## src/rtl/disp_mux_seq.sv

```systemverilog
// disp_mux_seq: registered 7-seg source mux with score scroll/blink; blink built only with DISP_MUX_BLINK_EN
module disp_mux_seq #(
    parameter int N_DIG = 6,
    parameter int SEG_W = 8,
    parameter logic [SEG_W-1:0] DASH_PAT = 8'h3F,
    parameter logic [SEG_W-1:0] BLANK_PAT = 8'hFF,
    parameter int BLINK_TICKS = 4
) (
    input  logic                   clk,
    input  logic                   rst_n,
    input  logic                   tick,
    input  logic [2:0]             mode,
    input  logic [SEG_W-1:0]       mode_disp,
    input  logic [N_DIG*SEG_W-1:0] scram,
    input  logic [N_DIG*SEG_W-1:0] score,
    output logic [N_DIG*SEG_W-1:0] disp,
    output logic [2:0]             mode_q,
    output logic                   frame_start
);
    localparam int RING = 2*N_DIG;
    localparam int PW = $clog2(RING);
    localparam int H = N_DIG/2;
    logic [PW-1:0] pos;
    logic wrap_q, chg, adv, blank;
    logic [N_DIG*SEG_W-1:0] nxt;
    logic [RING*SEG_W-1:0] ring;
    assign chg = mode != mode_q;
    assign adv = tick && !chg && mode_q == 3'd5;
    assign ring = {{N_DIG{BLANK_PAT}}, score};
`ifdef DISP_MUX_BLINK_EN
    localparam int BW = $clog2(BLINK_TICKS+1);
    logic [BW-1:0] bcnt;
    logic phase;
    always_ff @(posedge clk or negedge rst_n) begin
        if (!rst_n) begin
            bcnt <= '0;
            phase <= 1'b1;
        end else if (chg) begin
            bcnt <= '0;
            phase <= 1'b1;
        end else if (tick && mode_q == 3'd6) begin
            bcnt <= (bcnt == BW'(BLINK_TICKS-1)) ? '0 : bcnt + 1'b1;
            phase <= (bcnt == BW'(BLINK_TICKS-1)) ? ~phase : phase;
        end
    end
    assign blank = mode_q == 3'd6 && !phase;
`else
    assign blank = 1'b0;
`endif
    always_comb begin
        nxt = {N_DIG{DASH_PAT}};
        case (mode_q)
            3'd1: nxt[SEG_W-1:0] = mode_disp;
            3'd2: nxt = scram;
            3'd3, 3'd6: begin
                nxt[(H-1)*SEG_W +: SEG_W] = blank ? BLANK_PAT : score[0 +: SEG_W];
                nxt[H*SEG_W +: SEG_W] = blank ? BLANK_PAT : score[SEG_W +: SEG_W];
            end
            3'd4: for (int i = 1; i < N_DIG-1; i++) nxt[i*SEG_W +: SEG_W] = score[(i+1)*SEG_W +: SEG_W];
            3'd5: for (int i = 0; i < N_DIG; i++) nxt[i*SEG_W +: SEG_W] = ring[((i + int'(pos)) % RING)*SEG_W +: SEG_W];
            default: ;
        endcase
    end
    // frame_start is delayed one cycle so it lines up with the disp showing pos 0
    always_ff @(posedge clk or negedge rst_n) begin
        if (!rst_n) begin
            mode_q <= '0;
            pos <= '0;
            wrap_q <= 1'b0;
            frame_start <= 1'b0;
            disp <= {N_DIG{DASH_PAT}};
        end else begin
            mode_q <= mode;
            pos <= chg ? '0 : adv ? ((pos == PW'(RING-1)) ? '0 : pos + 1'b1) : pos;
            wrap_q <= adv && pos == PW'(RING-1);
            frame_start <= wrap_q;
            disp <= nxt;
        end
    end
endmodule

```

## config.mk

```make
export PLATFORM = asap7
export DESIGN_NAME = disp_mux_seq
export DESIGN_NICKNAME = d
export VERILOG_FILES = /design/src/rtl/disp_mux_seq.sv
export SDC_FILE = /design/constraint.sdc
export NUM_CORES = 1
export LEC_CHECK = 0
export BUFFER_PORTS_ARGS = -buffer_cell BUFx3_ASAP7_75t_R
export CORE_MARGIN = 1
export CORE_UTILIZATION = 30
export CORNER = BC
export DETAILED_ROUTE_END_ITERATION = 8
export GPL_TIMING_DRIVEN = 0
export SLEW_MARGIN = 20
export SYNTH_ARGS = -nofsm -noshare
export SYNTH_HDL_FRONTEND = slang
export SYNTH_SLANG_ARGS = --single-unit
```

## constraint.sdc

```tcl
# times in ps, capacitances in fF
create_clock -name clk -period 240 [get_ports clk]
set_input_delay 12 -clock clk [delete_from_list [all_inputs] [get_ports clk]]
set_output_delay 12 -clock clk [all_outputs]
set_load 2 [all_outputs]
```

**Word level (Yosys, flattened, before mapping)**

Index checks and enable logic that the tools add are counted.

- Register bits: 57
- Input bits: 110
- Logic and storage cells: 45

- $add $sub $neg: 6
- Div/mod/pow operators: 6
- Equality and inequality tests: 8
- Shifts and indexed selects: 6
- Multiplexer cells: 8
- Reduce and logical (&&, ||, !) cells: 6

Operators with widths:

| kind | count |
|---|---|
| $shiftx A96 B32 Y8 | 6 |
| $mod A32 B5 Y32 const B | 5 |
| $pmux W8 S3 | 3 |
| $pmux W16 S4 | 1 |
| $mod A5 B5 Y32 const B | 1 |
| $pmux W8 S2 | 1 |
| $mux W4 | 3 |
| $add A2 B4 Y5 const A | 2 |
| $add A3 B4 Y5 const A | 2 |
| $eq A3 B3 Y1 const B | 3 |
| $eq A3 B2 Y1 const B | 2 |
| $add A1 B4 Y5 const A | 1 |
| $add A4 B1 Y4 const B | 1 |
| $eq A4 B4 Y1 const B | 1 |
| $eq A3 B1 Y1 const B | 1 |
| $logic_and A1 B1 Y1 | 3 |
| $ne A3 B3 Y1 | 1 |
| $reduce_bool A2 Y1 | 1 |
| $reduce_or A2 Y1 | 1 |
| $logic_not A1 Y1 | 1 |

**Depth between registers and ports, before layout**

Gate-level depths: netlist of run 1.

- Depth after elaboration: 6
- Mapped depth: 8
- Gate-level depth less buffers: 5

**Worst setup path after synthesis of run 1**

OpenSTA, ideal clock, no wires.

- Kind: reg2reg
- Start point: register pos[1]
- End point: register disp[40]
- Data arrival time: 173.0 ps
- Data required time: 224.6 ps
- Slack: 51.6 ps
- Cell stages (with the launch flop): 8
- Path buffers: 2
- Path through: DFFASRHQNx1 > BUFx3 > NOR2x1 > OR3x1 > OA21x2 > BUFx2 > AND2x2 > AOI22x1

- Longest elaborated chain between the ends: 4

RTL lines:

| element | RTL line | text |
|---|---|---|
| start: declaration | 23 | `logic [PW-1:0] pos;` |
| start signal: assignment | 74 | `pos <= chg ? '0 : adv ? ((pos == PW'(RING-1)) ? '0 : pos + 1'b1) : pos;` |
| $add A3 B4 Y5 | 60 | `3'd5: for (int i = 0; i < N_DIG; i++) nxt[i*SEG_W +: SEG_W] = ring[((i + int'(pos)) % RING)*SEG_W +: SEG_W];` |
| $mod A32 B5 Y32 | 60 |  |
| $shiftx A96 B32 Y8 | 60 |  |
| $pmux W8 S2 | 52 | `case (mode_q)` |
| net nxt[40] | 25 | `logic [N_DIG*SEG_W-1:0] nxt;` |
| end signal: assignment | 71 | `disp <= {N_DIG{DASH_PAT}};` |
| end signal: assignment | 77 | `disp <= nxt;` |
| end: declaration | 16 | `output logic [N_DIG*SEG_W-1:0] disp,` |

The timed path passes the listed nets, and every way through them passes these cells.
A chain may end at the register's enable or synchronous reset.

**Worst setup path after layout of run 1**

- Start point: register pos[0]
- End point: register disp[1]

- Longest elaborated chain between the ends: 3

RTL lines:

| element | RTL line |
|---|---|
| $mod A5 B5 Y32 | 60 |
| $shiftx A96 B32 Y8 | 60 |
| $pmux W8 S3 | 52 |
| net nxt[1] | 25 |

The timed path passes the listed nets, and every way through them passes these cells.

==> summary.md, run 1 <==
| Metric | Value |
|---|---|
| Minimum hold slack | -0.394 ps |
| Root buffer cell | BUFx4 |
| Crit Path Max Fanout | 10 |
| CP peak stage delay | 43 ps |
| Register area share after synthesis | 28.5% |
| Clock Latency Late Sink | 47 ps |
| Yosys reg bits | 57 |
| DRC viols | 0 |
| Area growth syn-to-layout | 43.0% |
| Starting Density | 30.6% |
| Critical Path Most Common Cell | BUFx2 |
| Critical path capture point type | flip-flop |
| DIE AREA | 320 um2 |
| Row count | 58 |
| PD cells | 9370 mW/mm2 |
| Net switching power figure | 334 uW |
| P_leak | 64.4 nW |
| Die Wd | 17.9 um |
| Synth cell types | 35 |
| Simple-Gate Fraction of Synth Area | 20.1% |
| IO Pins | 162 |
| Area of the core | 248 um2 |
| CTS Buffer Depth | 2 |
| Worst path required time | 273 ps |
| Die height | 17.9 um |
| CTS tree | built |
| P_int | 681 uW |
| DRT iter0 DRCs | 240 |
| Inst Count DP | 973 |
| Adder-cell share of the synthesized area | 0.346% |
| Max-cap violation count | 0 |
| Achievable frequency | 4400 MHz |
| First-pass GRT wire length | 4.04 mm |
| NumNets Final | 1,129 |
| Worst path top cell family by delay | buffers and inverters |
| Primary FF master, synth | DFFASRHQNx1 |
| Crit path time final | 227 ps |
| Via-to-Cell Ratio | 6.95 |
| Critical path launch point type | flip-flop |
| Pre-antenna DRT Iters | 4 |
| Max Slew Vio Count | 0 |
| Post-synthesis cell area | 75.8 um2 |
| Clock skew | 2.64 ps |
| Commonest non-fill, non-tap cell in the layout | BUFx2 |
| Final Power | 1.02 mW |
| Async set or reset register ratio after synthesis | 100% |
| Avg Synthesized Cell Area | 0.118 um2 |
| RSZ-0062 raised after global routing | false |
| Hpwl dp | 2.13 mm |
| Cells after Synth | 640 |
| CP Data Arrival Time | 260 ps |
| Tcrit/Tclk final | 94.7% |
| Crit Path Category | reg -> reg |
| Largest family of logic cells by synthesized area | compound AO/OA/AOI/OAI gates |
| CTS buffer count | 9 |
| Commonest cells after routing, fill and taps aside | BUFx2 (192), BUFx3 (169), INVx1 (96) |
| Antenna Cells | 0 |
| Vias post-DR | 7,917 |
| Vias in the first global route | 7,420 |
| Violated checks | negative hold slack |
| Worst Hold Class | in -> async |
| RePlAce Congestion | 0.621 |
| Final setup vio count | 0 |
| Setup_tns | 0 ps |
| Dpl ws | 27.3 ps |
| Placed Area | 95.7 um2 |
| Status | finished with violations |
| Port bufs | 161 |
| Critical path's slowest cell | DFFASRHQNx1 |
| Clock edge transition at the registers on the reported setup and hold paths | 15 ps |
| Setup ws final | 12.8 ps |
| Crit-path cells | BUFx6f, INVx1, BUFx2, AOI21x1, AO21x1, AO221x1, NAND2x1, BUFx2 |
| Worst vdd rail ir drop | 0.00300 V |
| Clock H-tree levels | 3 |
| Wire per inst | 2.39 um |
| Post-layout util | 43.8% |
| Clock power frac | 28.3% |
| Buf/Inv on CP | 4 |
| Final Hold Vio Count | 2 |
| Antenna viol nets, final | 0 |
| Congestion Overflow GR | 0 |
| Fillers | 1,363 |
| Sequential share of power | 31.5% |
| Slew HR | 44.8% |
| Complex-gate fraction of the synthesized area | 38.5% |
| Fin area | 108 um2 |
| Final cell count without fillers | 1,139 |
| Xor-xnor portion of the synthesized cell area | 1.29% |
| Sw Share | 32.9% |
| Clock sink count | 57 |
| Share of cells above drive strength 1 | 47.6% |
| Logic gate share of total power | 40.2% |
| Synth warn | 1 |
| Largest net degree at the start of global routing | 58 |
| GRT Util Overall | 10.2% |
| Worst-Margin Slew | 177 ps |
| Detailed-route wire length | 2.73 mm |
flip-flops by register name (all words and copies together), names as in the netlist:
name,flops
pos,4
mode_q,3
wrap_q,1
frame_start,1
disp,48
synth_stat cells, types with 2 or more instances:
master / number / area [um2]
INVx1: 96 / 4.20
AO21x1: 75 / 6.56
NAND2x1: 65 / 5.69
DFFASRHQNx1: 57 / 21.6
BUFx2: 42 / 3.06
OA211x2: 36 / 4.20
OR3x1: 36 / 3.15
AND2x2: 34 / 2.97
AND3x1: 26 / 2.27
AOI21x1: 26 / 3.03
AO221x1: 20 / 2.92
OA21x2: 20 / 2.04
OAI22x1: 18 / 2.62
AO32x1: 16 / 1.87
AOI22x1: 14 / 2.04
OAI21x1: 12 / 1.40
AO22x1: 8 / 1.05
BUFx3: 5 / 0.437
AOI221x1: 4 / 0.816
BUFx6f: 4 / 0.583
OR2x2: 4 / 0.350
XOR2x2: 4 / 0.642
AND2x4: 2 / 0.292
AND4x1: 2 / 0.204
AO222x2: 2 / 0.350
MAJx2: 2 / 0.262
NOR2x1: 2 / 0.175
final cells by class:
class / count / area (um2) / share of cell area, %
tap: 116 / 3.38 / 3.12
sequential: 57 / 21.6 / 19.9
buffer: 52 / 4.21 / 3.89
clock inverter: 2 / 0.146 / 0.134
tie: 57 / 2.49 / 2.30
inverter: 97 / 4.26 / 3.93
timing repair buffer: 312 / 25.1 / 23.2
multi-input combinational: 433 / 45.7 / 42.2
clock buffer: 13 / 1.47 / 1.36
worst reg2reg max path: stages, from the launching register on:
cell,delay (ps)
DFFASRHQNx1,43
BUFx6f,18
INVx1,24
BUFx2,40
AOI21x1,17
AO21x1,22
AO221x1,27
NAND2x1,10
BUFx2,13
kinds of logic after synthesis:
family,after synthesis
AO/OA/AOI/OAI,253
XOR/XNOR,6
adder cells (fa/ha/maj),2
buffers and inverters,149
flip-flops,57
other,1
AND/OR/NAND/NOR,172
power groups by stage:
stage / Sequential [mW] / Combinational (mW) / Clock (mW)
after detailed placement: 0.328 / 0.342 / 0
after floorplan: 0.327 / 0.196 / 0
final: 0.320 / 0.408 / 0.287
after CTS: 0.321 / 0.405 / 0.290
after global placement: 0.327 / 0.341 / 0
after global routing: 0.321 / 0.425 / 0.299
final timing paths:
path / slack [ps] / startpoint / endpoint / cells past startpoint
max: 13 / pos[0]$_DFFE_PN0P_ / disp[1]$_DFF_PN1_ / 8
min: -0.4 / rst_n / mode_q[1]$_DFF_PN0_ / 2
max reg2reg: 13 / pos[0]$_DFFE_PN0P_ / disp[1]$_DFF_PN1_ / 8
min reg2reg: 30 / wrap_q$_DFF_PN0_ / frame_start$_DFF_PN0_ / 1
max in group asynchronous: 162 / rst_n / disp[43]$_DFF_PN1_ / 2
min in group clk: 1 / score[28] / disp[20]$_DFF_PN1_ / 5
per-layer routing:
metal  routed length [um]  part of all wire (%)  up-vias  track usage (%)
M1                      -                     -     2956                -
M2                    958                    35     4182             23.3
M3                   1270                    46      678             19.9
M4                    390                    14      101             3.68
M5                    112                   4.1        0             2.96
M6                      0                     0        0                0
M7                      0                     0        -                0
repair_timing:
| item | CTS | global route |
|---|---|---|
| endpoints found under the hold margin | 76 | 0 |
| hold buffers | 149 | 0 |
| gates resized for setup | 0 | 1 |
| setup endpoints to repair | 0 | 2 |
| setup buffers | 0 | 2 |
Note: power is estimated with default switching activity, not from simulation.
==> run 2, diff against run 1 <==
--- a/config.mk
+++ b/config.mk
@@ -6,4 +6,5 @@
 export NUM_CORES = 1
 export LEC_CHECK = 0
+export ABC_AREA = 1
 export BUFFER_PORTS_ARGS = -buffer_cell BUFx3_ASAP7_75t_R
 export CORE_MARGIN = 1
==> constraint.sdc (replaced) <==
# times in ps, capacitances in fF
create_clock -name clk -period 240 [get_ports clk]
set_input_delay 24 -clock clk [delete_from_list [all_inputs] [get_ports clk]]
set_output_delay 24 -clock clk [all_outputs]
set_load 2 [all_outputs]
==> run 2 against run 1 <==
  * The run now ends clean
  * Combinational power grew to 3.1 times the previous value
  * Cell count shrank 1.2%
  * Maximum frequency up 2.8%
  * Sequential cell count unchanged
  * Sequential share of layout area fell by 0.30 points
  * Via count decreased by 5.7%
  * Global-route usage fell by 1.0 points
  * Critical endpoint is now disp[39]$_DFF_PN0_
  * Largest power group unchanged
==> summary.md, run 2 <==
| Metric | Value |
|---|---|
| Crit-path cells | BUFx6f, BUFx3, BUFx6f, NOR2x1, AO21x1, AOI21x1, AOI21x1, OAI21x1, BUFx2 |
| CTS tree | built |
| Most flops, register | disp |
| R2r setup slk | 19 ps |
| Antenna Cells | 0 |
| Inst Count DP | 1,050 |
| Cells after Synth | 711 |
| Hpwl dp | 2.16 mm |
| Crit path time final | 221 ps |
| Via-to-Cell Ratio | 6.64 |
| Row count | 61 |
| Clock skew | 3.38 ps |
| Final setup vio count | 0 |
| DRC viols | 0 |
| Avg Synthesized Cell Area | 0.118 um2 |
| Post-synthesis cell area | 83.8 um2 |
| Max-cap violation count | 0 |
| Wire per inst | 2.33 um |
| Tcrit/Tclk final | 92.1% |
| Minimum hold slack | 1.47 ps |
| Worst path required time | 277 ps |
| First-pass GRT wire length | 3.84 mm |
| Largest net degree at the start of global routing | 58 |
| RSZ-0062 raised after global routing | false |
| Root buffer cell | BUFx4 |
| Final Hold Vio Count | 0 |
| Critical path launch point type | flip-flop |
| Achievable frequency | 4520 MHz |
| Clock H-tree levels | 3 |
| Placed Area | 104 um2 |
| CP Data Arrival Time | 258 ps |
| Detailed-route wire length | 2.62 mm |
| Synth top area cells | DFFASRHQNx1 (26%), OAI21x1 (12%), NAND2x1 (11%) |
| Starting Density | 30.6% |
| Synth cell types | 32 |
| NumNets Final | 1,108 |
| Fin area | 110 um2 |
| CTS Buffer Depth | 2 |
| Postcts setup bufs | 0 |
| GRT Util Overall | 9.14% |
| Vias post-DR | 7,465 |
| Clock power frac | 16.7% |
| Final Power | 1.96 mW |
| IO Pins | 162 |
| Vias in the first global route | 7,089 |
| Worst Hold Class | in -> reg |
| RePlAce Congestion | 0.604 |
| PD cells | 17,800 mW/mm2 |
| Worst path top cell family by delay | buffers and inverters |
| Top-area cell type share of the netlist area | 25.8% |
| Commonest non-fill, non-tap cell in the layout | BUFx3 |
| Status | complete, no violations |
| CTS buffer count | 9 |
| Crit Path Max Fanout | 10 |
| Register area share after synthesis | 25.8% |
| Multi-input logic area | 53.8 um2 |
| Slew HR | 27.2% |
| Largest registers | disp: 48 flops, pos: 4 flops, mode_q: 3 flops |
| Post-layout util | 40.2% |
| Antenna viol nets, final | 0 |
| Setup_tns | 0 ps |
| Yosys reg bits | 57 |
| Pre-antenna DRT Iters | 3 |
| Sequential share of power | 17.9% |
| Fillers | 1,527 |
| Routed wl M4 | 269 um |
| Crit Path Category | reg -> reg |
| Clock sink count | 57 |
| DRT iter0 DRCs | 115 |
| Synth top cells by count | NAND2x1 (101), NOR2x1 (95), OAI21x1 (85) |
| CP peak stage delay | 59 ps |
| Count leader, synth | NAND2x1 |
| P_leak | 66.0 nW |
| Share of cells above drive strength 1 | 37.4% |
| Cts hold-fix bufs | 54 |
| Clock Latency Late Sink | 48 ps |
| Area of the core | 274 um2 |
| Die height | 18.7 um |
| Commonest cells after routing, fill and taps aside | BUFx3 (174), NAND2x1 (101), NOR2x1 (95) |
| Sw Share | 47.5% |
| Setup ws final | 19.0 ps |
| P_int | 1.03 mW |
| Primary FF master, synth | DFFASRHQNx1 |
| Congestion Overflow GR | 0 |
| Dpl ws | 32.7 ps |
| Worst-Margin Slew | 233 ps |
| Worst vdd rail ir drop | 0.00499 V |
| Async set or reset register ratio after synthesis | 100% |
| Critical path's slowest cell | DFFASRHQNx1 |
| DIE AREA | 350 um2 |
| Register Area | 21.6 um2 |
| Max FFs per register | 48 |
| Critical path capture point type | flip-flop |
| Synth warn | 1 |
| Final cell count without fillers | 1,125 |
| Buf/Inv on CP | 4 |
| Port bufs | 161 |
| M2 Wirelength | 1.00 mm |
| Logic gate share of total power | 65.4% |
| Net switching power figure | 928 uW |
| Clock edge transition at the registers on the reported setup and hold paths | 17 ps |
| Die Wd | 18.7 um |
| Max Slew Vio Count | 0 |
| WL M3 | 1.24 mm |
| Area growth syn-to-layout | 31.4% |
| Synth area leader | DFFASRHQNx1 |
| Post-cts sizing count | 0 |
[run 2: cell types whose count changed after synthesis, sizes merged, moves of 7 or more]
cell / before / now
OR3: 36 / 0
AND2: 36 / 43
NOR3: 0 / 14
NOR2: 2 / 102
OAI21: 12 / 85
BUF: 52 / 42
AND3: 26 / 18
NAND2: 66 / 107
AO32: 16 / 0
AO221: 20 / 0
OA211: 36 / 3
AO21: 75 / 52
[run 2: worst paths after layout]
kind	cells after the start	start	end
setup / recovery	9	pos[0]$_DFFE_PN0P_	disp[39]$_DFF_PN0_
hold / removal	4	scram[20]	disp[20]$_DFF_PN1_
setup reg to reg	9	pos[0]$_DFFE_PN0P_	disp[39]$_DFF_PN0_
hold reg to reg	1	wrap_q$_DFF_PN0_	frame_start$_DFF_PN0_
max in group asynchronous	2	rst_n	disp[24]$_DFF_PN1_
min in group asynchronous	2	rst_n	disp[46]$_DFF_PN0_
[run 2: cell type report]
| cell class | instances | area share, % |
|---|---|---|
| Buffer | 42 | 3.68 |
| Clock buffer | 13 | 1.48 |
| Clock inverter | 3 | 0.225 |
| Inverter | 91 | 3.86 |
| Multi-Input combinational cell | 520 | 48.9 |
| Sequential cell | 57 | 19.6 |
| Tap cell | 122 | 3.23 |
| Tie cell | 57 | 2.27 |
| Timing Repair Buffer | 220 | 16.7 |
[run 2: cells by family (layout without fill, tap and decap cells)]
| family | after synthesis | after routing | synth area share, % |
|---|---|---|---|
| compound gates | 223 | 223 | 30.1 |
| xor+xnor | 8 | 8 | 1.53 |
| buf+inv | 133 | 369 | 9.90 |
| flops | 57 | 57 | 25.8 |
| other cells | 1 | 57 | 0.0522 |
| simple gates | 289 | 289 | 32.6 |
[run 2: power by group through the flow]
stage	clock network (mW)	registers, mW	logic (mW)
2_1_floorplan	0	0.355	1.00
4_1_cts	0.332	0.350	1.27
5_1_grt	0.343	0.351	1.33
3_3_place_gp	0	0.357	1.25
3_5_place_dp	0	0.357	1.25
6_report	0.327	0.349	1.28
[run 2: layer usage]
layer | GRT usage (%) | vias up | share of wire (%)
M1 | - | 2821 | -
M2 | 20.6 | 4093 | 38
M3 | 18.2 | 444 | 48
M4 | 3.32 | 107 | 10
M5 | 2.57 | 0 | 3.9
M6 | 0 | 0 | 0
M7 | 0 | - | 0
[run 2: worst register-to-register path: cells and delay by family (launching register included)]
kind | cells | stage delay [ps]
AND/OR/NAND/NOR | 1 | 13
flip-flops | 1 | 59
AO/OA/AOI/OAI | 4 | 56
buffers and inverters | 4 | 82
